--- src/rtl/program_loader_pkg.sv ---
// Shared loader types and instruction-memory geometry defaults.
// Used by the loader, the instruction RAM and the core.
package program_loader_pkg;

  localparam int ADDR_W_DEF     = 8;
  localparam int DATA_W_DEF     = 24;
  localparam int BYTES_PER_WORD = DATA_W_DEF / 8;

  typedef enum logic [2:0] {
    S_IDLE,
    S_LEN,
    S_BYTE,
    S_WRITE,
    S_ACK,
    S_DONE,
    S_ERR
  } loader_state_t;

endpackage

--- src/rtl/loader_timeout.sv ---
// Down-counter watchdog: reload on i_load, count while i_en, o_expired once LIMIT enabled cycles pass.
// Expiry is flagged in the LIMIT-th enabled cycle after a load; LIMIT=0 reads as always expired.
module loader_timeout #(
  parameter int LIMIT = 8
) (
  input  logic i_clk,
  input  logic i_rst,
  input  logic i_load,
  input  logic i_en,
  output logic o_expired
);

  localparam int W = (LIMIT > 1) ? $clog2(LIMIT) : 1;
  localparam logic [W-1:0] RELOAD = (LIMIT > 0) ? W'(LIMIT - 1) : '0;

  logic [W-1:0] r_cnt;

  always_ff @(posedge i_clk) begin
    if (i_rst) begin
      r_cnt <= RELOAD;
    end else if (i_load) begin
      r_cnt <= RELOAD;
    end else if (i_en && (r_cnt != '0)) begin
      r_cnt <= r_cnt - 1'b1;
    end
  end

  assign o_expired = (r_cnt == '0);

endmodule

--- src/rtl/program_loader.sv ---
// Streams UART bytes into big-endian words and writes them to instruction RAM while holding the CPU.
// One byte per cycle in LEN/BYTE only; each word waits for its RAM ack; all outputs registered.
module program_loader
  import program_loader_pkg::*;
#(
  parameter int BYTE_TIMEOUT = 1_000_000,
  parameter int ACK_TIMEOUT  = 8,
  parameter int ADDR_W       = ADDR_W_DEF,
  parameter int DATA_W       = DATA_W_DEF
) (
  input  logic              i_clk,
  input  logic              i_rst,
  input  logic              i_start,
  input  logic [7:0]        i_rx_data,
  input  logic              i_rx_valid,
  output logic              o_rx_ready,
  output logic              o_ram_we,
  output logic [ADDR_W-1:0] o_ram_addr,
  output logic [DATA_W-1:0] o_ram_data,
  input  logic              i_ram_ack,
  output logic              o_busy,
  output logic              o_cpu_hold,
  output logic              o_done,
  output logic              o_error,
  output logic [ADDR_W:0]   o_words_written
);

  localparam int BPW  = DATA_W / 8;
  localparam int IDXW = (BPW > 1) ? $clog2(BPW) : 1;

  loader_state_t r_state, w_next;

  logic              r_rx_ready;
  logic              r_we;
  logic              r_busy;
  logic              r_cpu_hold;
  logic              r_done;
  logic              r_error;
  logic [ADDR_W-1:0] r_addr;
  logic [DATA_W-1:0] r_data;
  logic [ADDR_W:0]   r_words;
  logic [ADDR_W:0]   r_len;
  logic [IDXW-1:0]   r_byte_idx;

  logic            w_xfer;
  logic            w_idle_like;
  logic            w_start_ok;
  logic            w_last_byte;
  logic [ADDR_W:0] w_words_inc;
  logic            w_final;
  logic            w_byte_exp;
  logic            w_byte_to;
  logic            w_ack_exp;

  assign w_xfer      = i_rx_valid & r_rx_ready;
  assign w_idle_like = (r_state == S_IDLE) || (r_state == S_DONE) || (r_state == S_ERR);
  assign w_start_ok  = i_start & w_idle_like;
  assign w_last_byte = (r_byte_idx == IDXW'(BPW - 1));
  assign w_words_inc = r_words + {{ADDR_W{1'b0}}, 1'b1};
  assign w_final     = (w_words_inc == r_len);
  assign w_byte_to   = (BYTE_TIMEOUT != 0) && w_byte_exp;

  // Idle time spent waiting on the RAM is not charged to the host.
  loader_timeout #(.LIMIT(BYTE_TIMEOUT)) u_byte_timeout (
    .i_clk     (i_clk),
    .i_rst     (i_rst),
    .i_load    (w_xfer | w_start_ok),
    .i_en      ((r_state == S_LEN) || (r_state == S_BYTE)),
    .o_expired (w_byte_exp)
  );

  loader_timeout #(.LIMIT(ACK_TIMEOUT)) u_ack_timeout (
    .i_clk     (i_clk),
    .i_rst     (i_rst),
    .i_load    (r_state == S_WRITE),
    .i_en      (r_state == S_ACK),
    .o_expired (w_ack_exp)
  );

  always_comb begin
    w_next = r_state;
    unique case (r_state)
      S_IDLE, S_DONE, S_ERR: if (i_start) w_next = S_LEN;
      S_LEN: begin
        if (w_xfer)         w_next = S_BYTE;
        else if (w_byte_to) w_next = S_ERR;
      end
      S_BYTE: begin
        if (w_xfer && w_last_byte) w_next = S_WRITE;
        else if (!w_xfer && w_byte_to) w_next = S_ERR;
      end
      S_WRITE: w_next = S_ACK;
      S_ACK: begin
        if (i_ram_ack)      w_next = w_final ? S_DONE : S_BYTE;
        else if (w_ack_exp) w_next = S_ERR;
      end
      default: w_next = S_IDLE;
    endcase
  end

  // Flags are registered from the next state so they line up with the state they describe.
  always_ff @(posedge i_clk) begin
    if (i_rst) begin
      r_state    <= S_IDLE;
      r_rx_ready <= 1'b0;
      r_we       <= 1'b0;
      r_busy     <= 1'b0;
      r_cpu_hold <= 1'b0;
      r_done     <= 1'b0;
      r_error    <= 1'b0;
    end else begin
      r_state    <= w_next;
      r_rx_ready <= (w_next == S_LEN) || (w_next == S_BYTE);
      r_we       <= (w_next == S_WRITE);
      r_busy     <= (w_next == S_LEN) || (w_next == S_BYTE) ||
                    (w_next == S_WRITE) || (w_next == S_ACK);
      r_cpu_hold <= (w_next == S_LEN) || (w_next == S_BYTE) ||
                    (w_next == S_WRITE) || (w_next == S_ACK);
      r_done     <= (w_next == S_DONE);
      r_error    <= (w_next == S_ERR);
    end
  end

  always_ff @(posedge i_clk) begin
    if (i_rst) begin
      r_addr     <= '0;
      r_data     <= '0;
      r_words    <= '0;
      r_len      <= '0;
      r_byte_idx <= '0;
    end else begin
      unique case (r_state)
        S_IDLE, S_DONE, S_ERR: begin
          if (i_start) begin
            r_addr     <= '0;
            r_words    <= '0;
            r_byte_idx <= '0;
          end
        end
        S_LEN: begin
          if (w_xfer) begin
            r_len <= (i_rx_data == 8'd0) ? {1'b1, {ADDR_W{1'b0}}}
                                         : (ADDR_W + 1)'(i_rx_data);
          end
        end
        S_BYTE: begin
          if (w_xfer) begin
            r_data     <= (r_data << 8) | DATA_W'(i_rx_data);
            r_byte_idx <= w_last_byte ? '0 : r_byte_idx + 1'b1;
          end
        end
        S_ACK: begin
          if (i_ram_ack) begin
            r_words <= w_words_inc;
            // The final word keeps its address so a full-depth load never wraps to 0.
            if (!w_final) r_addr <= r_addr + 1'b1;
          end
        end
        default: ;
      endcase
    end
  end

  assign o_rx_ready      = r_rx_ready;
  assign o_ram_we        = r_we;
  assign o_ram_addr      = r_addr;
  assign o_ram_data      = r_data;
  assign o_busy          = r_busy;
  assign o_cpu_hold      = r_cpu_hold;
  assign o_done          = r_done;
  assign o_error         = r_error;
  assign o_words_written = r_words;

endmodule

--- config.mk ---
export PLATFORM = ihp-sg13g2
export DESIGN_NAME = program_loader
export DESIGN_NICKNAME = d
export VERILOG_FILES = /design/src/rtl/program_loader_pkg.sv /design/src/rtl/loader_timeout.sv /design/src/rtl/program_loader.sv
export SDC_FILE = /design/constraint.sdc
export NUM_CORES = 1
export LEC_CHECK = 0
export BUFFER_PORTS_ARGS = -buffer_cell sg13g2_buf_2
export CAP_MARGIN = 20
export CELL_PAD_IN_SITES_DETAIL_PLACEMENT = 0
export CELL_PAD_IN_SITES_GLOBAL_PLACEMENT = 2
export CORE_ASPECT_RATIO = 1.4
export CORE_MARGIN = 24
export CORE_UTILIZATION = 35
export DETAILED_ROUTE_END_ITERATION = 12
export GPL_TIMING_DRIVEN = 1
export PLACE_DENSITY_LB_ADDON = 0.15
export SKIP_LAST_GASP = 1
export SYNTH_ARGS = -nofsm -noshare
export SYNTH_HDL_FRONTEND = slang
export SYNTH_SLANG_ARGS = --single-unit
--- constraint.sdc ---
create_clock -name i_clk -period 1.43 [get_ports i_clk]
set_input_delay 0.143 -clock i_clk [delete_from_list [all_inputs] [get_ports i_clk]]
set_output_delay 0.143 -clock i_clk [all_outputs]
set_load 0.02 [all_outputs]
# Word level (Yosys, flattened, before mapping)
# Index checks and enable logic that the tools add are counted.
# word_totals
inputBits	13
output_inout_bits	47
register_bits	83
wordCells	88
# classes
eq_ne	18
n_mux	21
n_reduce_logical	27
bitwise	4
n_addsub	5
# op_table
operator	n
9-bit 2-to-1 mux	3
3-bit 2-to-1 mux	8
8-bit 2-to-1 mux	3
24-bit by 8-bit bitwise OR with 24-bit output	1
20-bit zero test	1
20-bit nonzero test	1
20-bit by 1-bit subtractor with 20-bit output (second input constant)	1
3-bit == test (second input constant)	6
9-bit one-hot mux with 2 select lines	1
8-bit one-hot mux with 2 select lines	1
3-bit one-hot mux with 5 select lines	1
3-bit by 2-bit == test with 1-bit output (second input constant)	4
9-bit by 1-bit adder with 9-bit output (second input constant)	1
9-bit == test	1
8-bit by 1-bit adder with 8-bit output (second input constant)	1
8-bit zero test	1
2-bit inequality test (second input constant)	4
3-bit by 1-bit == test with 1-bit output (second input constant)	2
3-bit zero test	2
1-bit logical OR	6
2-bit 2-to-1 mux	3
3-bit AND reduction	2
1-bit logical AND	4
2-bit one-hot mux with 2 select lines	1
other kinds (12)	16

# Longest topological paths before layout
# Gate-level depths: netlist (run 1).
# depth
word_depth	10
ltp_mapped	11
depth_no_buf	7

# Hierarchy
# A second synthesis (run 1) with hierarchy kept.
# unflattened
cells_unflattened	517
area_unflattened_um2	8014.0
# by_module_without_submodules
mod	area_each_um2	cells_each	n_inst
program_loader	5878.5	387	1
loader_timeout at u_byte_timeout	1867.0	113	1
loader_timeout at u_ack_timeout	268.5	17	1

# Worst setup path before layout (run 1)
# No wires, ideal clock.
# synth_timing
path_kind	register to register
start	reg r_words[3] (netlist: o_words_written[3])
end	reg r_addr[6] (netlist: o_ram_addr[6])
path_slack_ps	-127
path_buffers	3
synth_period_minus_slack_ps	1557
arrival_time_ps	1435
stages_incl_launch_ff	11
path_cell_list	dfrbpq_1 -> buf_8 -> and4_1 -> buf_8 -> nand3_1 -> mux2_1 -> a21oi_2 -> nand3_1 -> buf_4 -> nor2b_1 -> mux2_1
# synth_via
elab_chain_cells	4
# synth_rtl
element	line_no	rtl
start, declared	program_loader.sv:41	logic [ADDR_W:0] r_words;
start signal, assigned	program_loader.sv:154	r_words <= w_words_inc;
9-bit by 1-bit adder with 9-bit output	program_loader.sv:59	assign w_words_inc = r_words + {{ADDR_W{1'b0}}, 1'b1};
9-bit == test	program_loader.sv:60	assign w_final = (w_words_inc == r_len);
2-bit inequality test (no source line)	-	
4-bit AND reduction (no source line)	-	
end signal, assigned	program_loader.sv:156	if (!w_final) r_addr <= r_addr + 1'b1;
end, declared	program_loader.sv:39	logic [ADDR_W-1:0] r_addr;
# Every way passes these cells.
# A chain may end at the register's enable or synchronous reset.

# Worst setup path after layout (run 1)
# layout_timing
start	reg r_words[1] (netlist: o_words_written[1])
end	reg r_addr[6] (netlist: o_ram_addr[6])
# The elaborated chain is that of the path after synthesis.

==> impl_metrics.json, run 1 <==
{
  "critical_path.cell_chain": "and4_2, nand3_1, buf_1, a22oi_1, a21oi_2, nand3_1, buf_8, nor2b_2, mux2_1",
  "endpoint_kind": "flop",
  "wl_metal3_um": 7037,
  "cts_hold_buf": 0,
  "nFillCells": 1357,
  "violations": "max-fanout violations, negative setup slack",
  "dr_total_vias": 4062,
  "cts_buffers": 17,
  "dp.cells": 698,
  "hold_viol": 0,
  "dieArea_um2": 40190,
  "ys_types": 35,
  "syn2layout_area_growth_pct": 30.92,
  "r2r_slack_ns": -0.009,
  "syn_area_per_cell_um2": 15.75,
  "worstPathArrival_ns": 1.61,
  "r2r_cells": 9,
  "clkLatencyLatePin_ns": 0.30,
  "grt_usage": 0.05738,
  "post_drt_wl_per_cell_um": 22.46,
  "path_class": "reg -> reg",
  "cp_num_buf_inv": 2,
  "cp_slowest_stage_delay_ns": 0.22,
  "dpl.hpwl_um": 13250,
  "layout_min_cycle_time_ns": 1.439,
  "rsz0062_at_grt": "true",
  "path_max_fanout": 7,
  "fmax_mhz": 694.7,
  "diodes": 0,
  "drcViolationCount": 0,
  "die_h_um": 227.8,
  "setup_viol": 2,
  "clock-root-buffer": "buf_8",
  "cap_viol_max_count": 0,
  "synth_flop_cell": "dfrbpq_1",
  "netlist_area_um2": 8081,
  "hold_start": "i_rx_data[3]",
  "setup_ws_ns": -0.009409,
  "fin_cells": 746,
  "rows": 46,
  "yosysWarnings": 1,
  "dieWidth_um": 176.4,
  "grt_pass1_wl_um": 25990,
  "path_delay_family": "simple AND/OR/NAND/NOR gates",
  "synthesis.instances": 513,
  "antenna_left": 0,
  "status": "complete, but fails checks",
  "first_pass_iters": 4,
  "r2r-end": "o_ram_addr[6]",
  "routed_wl_um": 16760,
  "portBuffers": 59,
  "start_util": 0.3626,
  "grt.overflow.total": 0,
  "synth-seq-area-share": 0.5032,
  "min-delay-path-class": "in -> reg",
  "fin_worst_skew_ns": 0.007782,
  "pre_cts_slack_ns": -0.09795,
  "min_path_cells": 3,
  "cp-start-kind": "flop",
  "clock_sinks": 83,
  "antenna_found_initial": 0,
  "drv_fanout": 1,
  "cts_max_level": 4,
  "worstMarginPinSlew_ns": 0.3055,
  "maxSlewViolCount": 0,
  "metal2_length_um": 9304,
  "drt-initial-drc-count": 189,
  "core_um2": 22280,
  "r2r_start": "o_words_written[1]",
  "fin_nets": 748,
  "grt_max_degree": 17,
  "slew_headroom": 0.8782,
  "drive_gt1_frac": 0.1649,
  "taps": 0,
  "viasPerCell": 5.445,
  "dr_wl_metal4_um": 401,
  "cts_tree": "done",
  "worst_path_max_delay_cell": "dfrbpq_2",
  "period_share": 1.007,
  "clk_path_buf_depth": 2,
  "io_pins": 60,
  "ys_seq_elements": 83,
  "clkTransAtPathRegs_ns": 0.03,
  "globalplace.congestion": 0.5225,
  "grt_pass1_vias": 3984,
  "power.leakage_nw": 781.1,
  "crit_path_frequent_cell": "nand3_1",
  "peakVddDrop_v": 0.006073,
  "worstHoldEndpoint": "o_ram_data[3]",
  "required_ns": 1.60,
  "powerDensity_nw_per_um2": 550.2
}
-- layout make-up --
cell class	count	area [µm²]	area share
Sequential cell	83	4073	0.3850
Multi-Input combinational cell	379	3669	0.3468
Timing Repair Buffer	159	1350	0.1276
Clock buffer	17	749.3	0.07083
Tie cell	83	602.4	0.05694
Clock inverter	13	70.76	0.006688
Inverter	12	65.32	0.006174
-- metrics by stage --
step	setup TNS [ns]	power, mW	utilization	cell area (µm²)	hold WS (ns)
6_report	-0.01103	5.821	0.4748	10580	0.03835
5_1_grt	-1.234	6.029	0.4748	10580	0.01464
4_1_cts	-0.009996	5.893	0.4678	10420	0.01401
3_5_place_dp	-0.4762	3.374	0.4247	9464	0.2925
3_3_place_gp	-0.1795	3.370	0.4247	9464	0.2854
2_1_floorplan	-0.1672	3.286	-	8687	0.2488
-- power by group --
group          internal [mW]  switching, mW  total [mW]
Clock                   1.70          0.769        2.47
Combinational         0.0734          0.158       0.231
Sequential              3.11         0.0134        3.12
-- cells in the final DEF (no fill, tap or decap), drive strengths merged --
master	instances
xnor2	9
o21ai	25
a21o	7
a221oi	4
or3	1
nand3	26
nor3	11
dfrbpq	83
a22oi	7
or2	8
nand4	6
and2	15
nand3b	9
nand2b	12
mux2	4
nor2	39
xor2	4
or4	5
and4	4
a21oi	64
and3	3
nor2b	9
inv	25
buf	176
nand2	92
nor4	15
tiehi	83
-- cells by family after synthesis --
family	count (synthesis)	share of synthesized area
buf+inv	50	0.05568
xor+xnor	13	0.02335
mux	4	0.008981
simple gates	255	0.2784
flops	83	0.5032
compound gates	107	0.1295
other cells	1	0.0008981
-- what timing repair did --
action | in CTS | in global routing
cloned | 0 | 0
hold endpoints to repair | 0 | 0
gates resized for setup | 10 | 16
setup buffers | 9 | 9
endpoints found under the setup margin | 14 | 27
pin swaps | 8 | 15
-- worst max-delay path by stage --
stage,from,end,slack (ns),depth (start not counted)
finish,o_words_written[1],o_ram_addr[6],-0.009,9
global route,o_words_written[1],o_rx_ready,-0.10,9
CTS,o_words_written[0],o_ram_addr[6],-0.01,9
detailed placement,u_byte_timeout.r_cnt[9],u_byte_timeout.r_cnt[8],-0.1,8
global placement,u_byte_timeout.r_cnt[9],u_byte_timeout.r_cnt[8],-0.06,8
floorplan,o_words_written[0],o_ram_addr[6],-0.06,10
-- state kept, by name (all words and copies together), names as in the netlist --
register,count
o_words_written,9
r_byte_idx,2
o_ram_we,1
o_error,1
u_byte_timeout.r_cnt,20
o_ram_addr,8
r_len,9
o_ram_data,24
o_done,1
r_state,3
u_ack_timeout.r_cnt,3
o_rx_ready,1
o_cpu_hold,1
-- worst min-delay path: stages --
cell	delay, ns
buf_2	0.07
nand2_1	0.03
a21oi_1	0.05
-- layer usage --
metal   track usage  up-vias  share of wire
Metal5            0        -        0.00072
Metal4    0.0005606        4          0.024
Metal3      0.08580       89           0.42
Metal2       0.1505     1769           0.56
Metal1            -     2200              -
-- synth_stat cells, types with 5 or more instances --
master | instances | area (µm²)
a21o_1 | 7 | 88.91
a21oi_1 | 61 | 553.4
a22oi_1 | 7 | 75.94
and2_1 | 15 | 136.1
buf_1 | 24 | 174.2
buf_2 | 7 | 63.50
buf_8 | 5 | 117.9
dfrbpq_1 | 83 | 4066
inv_1 | 12 | 65.32
nand2_1 | 92 | 667.7
nand2b_1 | 12 | 108.9
nand3_1 | 26 | 235.9
nand3b_1 | 9 | 114.3
nand4_1 | 6 | 65.32
nor2_1 | 38 | 275.8
nor2b_1 | 8 | 72.58
nor3_1 | 11 | 99.79
nor4_1 | 12 | 130.6
o21ai_1 | 25 | 226.8
or2_1 | 8 | 72.58
or4_1 | 5 | 72.58
xnor2_1 | 9 | 130.6
Power figures use the tool's default switching activity.
==> run 2: changes to the inputs <==
--- a/config.mk
+++ b/config.mk
@@ -5,16 +5,17 @@
 export SDC_FILE = /design/constraint.sdc
 export NUM_CORES = 1
 export LEC_CHECK = 0
+export ABC_CLOCK_PERIOD_IN_PS = 1400
 export BUFFER_PORTS_ARGS = -buffer_cell sg13g2_buf_2
 export CAP_MARGIN = 20
 export CELL_PAD_IN_SITES_DETAIL_PLACEMENT = 0
 export CELL_PAD_IN_SITES_GLOBAL_PLACEMENT = 2
 export CORE_ASPECT_RATIO = 1.4
 export CORE_MARGIN = 24
-export CORE_UTILIZATION = 35
+export CORE_UTILIZATION = 38
 export DETAILED_ROUTE_END_ITERATION = 12
 export GPL_TIMING_DRIVEN = 1
-export PLACE_DENSITY_LB_ADDON = 0.15
+export PLACE_DENSITY = 0.82
 export SKIP_LAST_GASP = 1
 export SYNTH_ARGS = -nofsm -noshare
 export SYNTH_HDL_FRONTEND = slang
==> constraint.sdc (replaced) <==
create_clock -name i_clk -period 1.4 [get_ports i_clk]
set_input_delay 0.14 -clock i_clk [delete_from_list [all_inputs] [get_ports i_clk]]
set_output_delay 0.14 -clock i_clk [all_outputs]
set_load 0.02 [all_outputs]
==> impl_metrics.json, run 2 (same netlist as run 1, synthesis figures left out) <==
{
  "nFillCells": 1230,
  "drv_fanout": 1,
  "taps": 0,
  "rows": 44,
  "clkTransAtPathRegs_ns": 0.03,
  "post_drt_wl_per_cell_um": 21.94,
  "maxSlewViolCount": 0,
  "mostFrequentLayoutCells": "buf_1 (101), nand2_1 (91), tiehi (83)",
  "globalplace.congestion": 0.5118,
  "die_h_um": 220.6,
  "worstPathArrival_ns": 1.62,
  "routed_wl_um": 16740,
  "grt_max_degree": 17,
  "power.leakage_nw": 652.8,
  "busiest_layer": "Metal2",
  "min-delay-path-class": "in -> reg",
  "path_max_fanout": 3,
  "grt_util_metal2": 0.1636,
  "dpl.hpwl_um": 13250,
  "clkLatencyLatePin_ns": 0.30,
  "clock-root-buffer": "buf_8",
  "violations": "max-fanout violations, negative setup slack",
  "largest_reg_flops": 24,
  "start_util": 0.3954,
  "core_um2": 20440,
  "io_pins": 60,
  "fmax_mhz": 689.4,
  "first_pass_iters": 4,
  "period_share": 1.036,
  "slew_headroom": 0.8683,
  "worstMarginPinSlew_ns": 0.3302,
  "path_class": "reg -> reg",
  "powerDensity_nw_per_um2": 558.8,
  "cp-start-kind": "flop",
  "grt_usage": 0.06068,
  "grt_pass1_wl_um": 26190,
  "setup_viol": 14,
  "peakVddDrop_v": 0.01372,
  "grt_util_metal4": 0.0009436,
  "metal3_usage": 0.08638,
  "cap_viol_max_count": 0,
  "clock_sinks": 83,
  "portBuffers": 59,
  "whs_ns": 0.03177,
  "endpoint_kind": "flop",
  "finish.utilization": 0.5218,
  "fin_cells": 763,
  "dp.cells": 716,
  "setup_ws_ns": -0.05059,
  "layout_commonest_cell": "buf_1",
  "diodes": 0,
  "antenna_left": 0,
  "fin_nets": 765,
  "syn2layout_area_growth_pct": 31.97,
  "layout_min_cycle_time_ns": 1.451,
  "cts_max_level": 4,
  "pre_cts_slack_ns": -0.05320,
  "grt.overflow.total": 0,
  "fin_worst_skew_ns": 0.003541,
  "setup_tns_ns": -0.2228,
  "antenna_found_initial": 0,
  "cts_tree": "done",
  "drt-initial-drc-count": 146,
  "drcViolationCount": 0,
  "grt_pass1_vias": 4070,
  "viasPerCell": 5.254,
  "clk_path_buf_depth": 2,
  "dieWidth_um": 171.3,
  "hold_viol": 0,
  "drive_gt1_frac": 0.1612,
  "cts_buffers": 17,
  "required_ns": 1.57,
  "status": "complete, but fails checks",
  "rsz0062_at_grt": "true",
  "dieArea_um2": 37770,
  "dr_total_vias": 4009
}
==> run 2: changes by cell type in the layout (fill, tap and decap cells not counted), moves of 2 or more <==
cell,previous run,this run
buf_1,83,101
nor4_1,7,10
buf_8,5,3
nor4_2,8,5
nor2_2,2,4
buf_4,0,2
dfrbpq_2,4,6
dfrbpq_1,79,77
nor2_1,37,35
==> run 2: worst paths after layout <==
check	from	endpoint	slack [ns]	cells past startpoint
worst max-delay path	u_byte_timeout.r_cnt[0]	o_cpu_hold	-0.05	8
worst min-delay path	i_rx_data[2]	r_len[2]	0.03	3
worst max register to register	u_byte_timeout.r_cnt[0]	o_cpu_hold	-0.05	8
worst min register to register	o_ram_data[16]	o_ram_data[16]	0.30	2
==> run 2: repair_timing <==
| item | CTS | global route |
|---|---|---|
| endpoints found under the setup margin | 12 | 31 |
| hold buffers | 0 | 0 |
| setup buffers | 10 | 11 |
| cloned | 0 | 0 |
| pin swaps | 5 | 22 |
| gates resized for setup | 5 | 21 |
==> run 2: where the power goes <==
part	total (mW)	internal [mW]	switching, mW
logic	0.233	0.0761	0.156
clock network	2.54	1.74	0.800
registers	3.19	3.17	0.0145
total	5.96	4.99	0.971
==> run 2: through the flow <==
| step | total power [mW] | instance area, µm² |
|---|---|---|
| 3_3_place_gp | 3.441 | 9591 |
| 3_5_place_dp | 3.443 | 9591 |
| 4_1_cts | 6.015 | 10510 |
| 2_1_floorplan | 3.357 | 8687 |
| 6_report | 5.959 | 10670 |
| 5_1_grt | 6.139 | 10670 |
==> run 2: area by class of cell <==
class                           count  area (µm²)  area share
Sequential cell                    83        4077      0.3823
Multi-Input combinational cell    379        3647      0.3420
Timing Repair Buffer              176        1453      0.1363
Clock buffer                       17       749.3     0.07026
Tie cell                           83       602.4     0.05648
Clock inverter                     13       70.76    0.006635
Inverter                           12       65.32    0.006125
==> run 2: routing by layer <==
| layer | up-vias | wire length (µm) | part of all wire |
|---|---|---|---|
| Metal1 | 2233 | - | - |
| Metal2 | 1729 | 9842 | 0.59 |
| Metal3 | 47 | 6643 | 0.40 |
| Metal4 | 0 | 254 | 0.015 |
| Metal5 | - | 0 | 0 |
==> run 2: worst max-delay path: stages, from the launching register on <==
cell and delay, ns:
dfrbpq_1 0.17, or4_1 0.24, buf_1 0.08, or3_1 0.15
or4_1 0.16, a22oi_1 0.11, nand3_1 0.19, nand2b_1 0.13
o21ai_1 0.09
==> run 3: changes to the inputs <==
--- a/config.mk
+++ b/config.mk
@@ -6,17 +6,16 @@
 export NUM_CORES = 1
 export LEC_CHECK = 0
 export ABC_CLOCK_PERIOD_IN_PS = 1400
-export BUFFER_PORTS_ARGS = -buffer_cell sg13g2_buf_2
 export CAP_MARGIN = 20
 export CELL_PAD_IN_SITES_DETAIL_PLACEMENT = 0
 export CELL_PAD_IN_SITES_GLOBAL_PLACEMENT = 2
 export CORE_ASPECT_RATIO = 1.4
 export CORE_MARGIN = 24
-export CORE_UTILIZATION = 38
+export CORE_UTILIZATION = 41
 export DETAILED_ROUTE_END_ITERATION = 12
+export DONT_BUFFER_PORTS = 1
 export GPL_TIMING_DRIVEN = 1
 export PLACE_DENSITY = 0.82
-export SKIP_LAST_GASP = 1
 export SYNTH_ARGS = -nofsm -noshare
 export SYNTH_HDL_FRONTEND = slang
 export SYNTH_SLANG_ARGS = --single-unit
==> impl_metrics.json, run 3 (same netlist as run 1, synthesis figures left out) <==
{
  "hold_start": "i_rx_data[4]",
  "grt_pass1_wl_um": 25530,
  "layout_commonest_cell": "buf_1",
  "grt_max_degree": 54,
  "power.leakage_nw": 607.4,
  "start_util": 0.4194,
  "endpoint_kind": "flop",
  "setup_ws_ns": -0.02907,
  "critical_path.cell_chain": "and4_2, nand3_1, mux2_1, a21oi_2, nand3_1, buf_8, nand3_1, mux2_1",
  "dieWidth_um": 166.7,
  "setup_viol": 10,
  "first_pass_iters": 4,
  "worstHoldEndpoint": "r_len[8]",
  "portBuffers": 0,
  "antenna_found_initial": 0,
  "clkTransAtPathRegs_ns": 0.03,
  "cp_slowest_stage_delay_ns": 0.22,
  "fin_worst_skew_ns": 0.01206,
  "fin_nets": 712,
  "die_h_um": 214.1,
  "layout_min_cycle_time_ns": 1.429,
  "syn2layout_area_growth_pct": 28.18,
  "dpl.hpwl_um": 12450,
  "clock_sinks": 83,
  "path_class": "reg -> reg",
  "violations": "max-fanout violations, negative setup slack",
  "globalplace.congestion": 0.5246,
  "r2r-end": "o_ram_addr[5]",
  "cap_viol_max_count": 0,
  "rows": 43,
  "worstMarginPinSlew_ns": 0.2292,
  "period_share": 1.021,
  "peakVddDrop_v": 0.008430,
  "maxSlewViolCount": 0,
  "grt.overflow.total": 0,
  "wl_metal3_um": 6412,
  "drv_fanout": 2,
  "clock-root-buffer": "buf_8",
  "required_ns": 1.58,
  "powerDensity_nw_per_um2": 575.7,
  "r2r_slack_ns": -0.03,
  "viasPerCell": 5.517,
  "status": "complete, but fails checks",
  "worst_path_max_delay_cell": "and4_2",
  "min-delay-path-class": "in -> reg",
  "fmax_mhz": 699.8,
  "slew_headroom": 0.9086,
  "clkLatencyLatePin_ns": 0.31,
  "drive_gt1_frac": 0.1056,
  "routed_wl_um": 16500,
  "dr_total_vias": 3917,
  "rsz0062_at_grt": "true",
  "taps": 0,
  "clk_path_buf_depth": 2,
  "r2r_start": "o_words_written[2]",
  "post_drt_wl_per_cell_um": 23.24,
  "grt_pass1_vias": 3928,
  "drt-initial-drc-count": 112,
  "crit_path_frequent_cell": "nand3_1",
  "hold_viol": 0,
  "min_path_cells": 3,
  "dr_wl_metal4_um": 401,
  "core_um2": 19270,
  "worstPathArrival_ns": 1.61,
  "io_pins": 60,
  "pre_cts_slack_ns": -0.05795,
  "diodes": 0,
  "cts_buffers": 17,
  "drcViolationCount": 0,
  "cts_tree": "done",
  "cp-start-kind": "flop",
  "dieArea_um2": 35680,
  "r2r_cells": 8,
  "metal2_length_um": 9687,
  "largest_reg_flops": 24,
  "mostFrequentLayoutCells": "buf_1 (92), nand2_1 (89), tiehi (83)",
  "whs_ns": 0.01971,
  "setup_tns_ns": -0.1634,
  "path_max_fanout": 8,
  "grt_usage": 0.06313,
  "cts_max_level": 4,
  "antenna_left": 0
}
-- run 3: worst max-delay path by stage --
| stage | from | cells past startpoint | endpoint |
|---|---|---|---|
| after global placement | o_words_written[2] | 8 | o_ram_addr[5] |
| after floorplan | o_words_written[0] | 10 | o_ram_addr[6] |
| after global routing | o_words_written[2] | 8 | o_ram_addr[5] |
| final | o_words_written[2] | 8 | o_ram_addr[5] |
| after detailed placement | o_words_written[2] | 8 | o_ram_addr[5] |
| after CTS | o_words_written[3] | 8 | o_ram_addr[5] |
-- run 3: per-stage QoR --
stage | utilization | cell area, µm² | std cells | power [mW]
finish | 0.5375 | 10360 | 710 | 5.963
global route | 0.5375 | 10360 | 710 | 6.137
CTS | 0.5213 | 10050 | 692 | 5.980
detailed placement | 0.4686 | 9030 | 649 | 3.397
global placement | 0.4686 | 9030 | 649 | 3.396
floorplan | - | 8687 | 595 | 3.357
-- run 3: layer usage --
| layer | up-vias | GRT usage | share of wire |
|---|---|---|---|
| Metal5 | - | 0 | 0 |
| Metal4 | 0 | 0 | 0.024 |
| Metal3 | 59 | 0.09026 | 0.39 |
| Metal2 | 1729 | 0.1726 | 0.59 |
| Metal1 | 2129 | - | - |
-- run 3: timing repair --
| item | in CTS | in global routing |
|---|---|---|
| hold endpoints to repair | 51 | 49 |
| gates resized for setup | 7 | 26 |
| pin swaps | 6 | 19 |
| setup buffers | 5 | 18 |
| hold buffers | 8 | 2 |
| endpoints found under the setup margin | 15 | 32 |
-- run 3: critical path, delay by kind of cell, from the launching register on --
| kind | cells | cell delay [ns] |
|---|---|---|
| flops | 1 | 0.20 |
| buf+inv | 1 | 0.12 |
| compound gates | 1 | 0.09 |
| mux | 2 | 0.34 |
| simple gates | 4 | 0.57 |
-- run 3: where the power goes --
group	internal [mW]	switching, mW	total, mW
Clock	1.74	0.803	2.54
Sequential	3.17	0.0165	3.19
Combinational	0.0805	0.149	0.230
Total	4.99	0.969	5.96
-- run 3: layout make-up --
class / instances / area (µm²)
multi-input combinational: 379 / 3667
clock buffer: 17 / 749.3
tie: 83 / 602.4
timing repair buffer: 123 / 1127
clock inverter: 13 / 70.76
fill: 1108 / 8912
sequential: 83 / 4077
inverter: 12 / 65.32
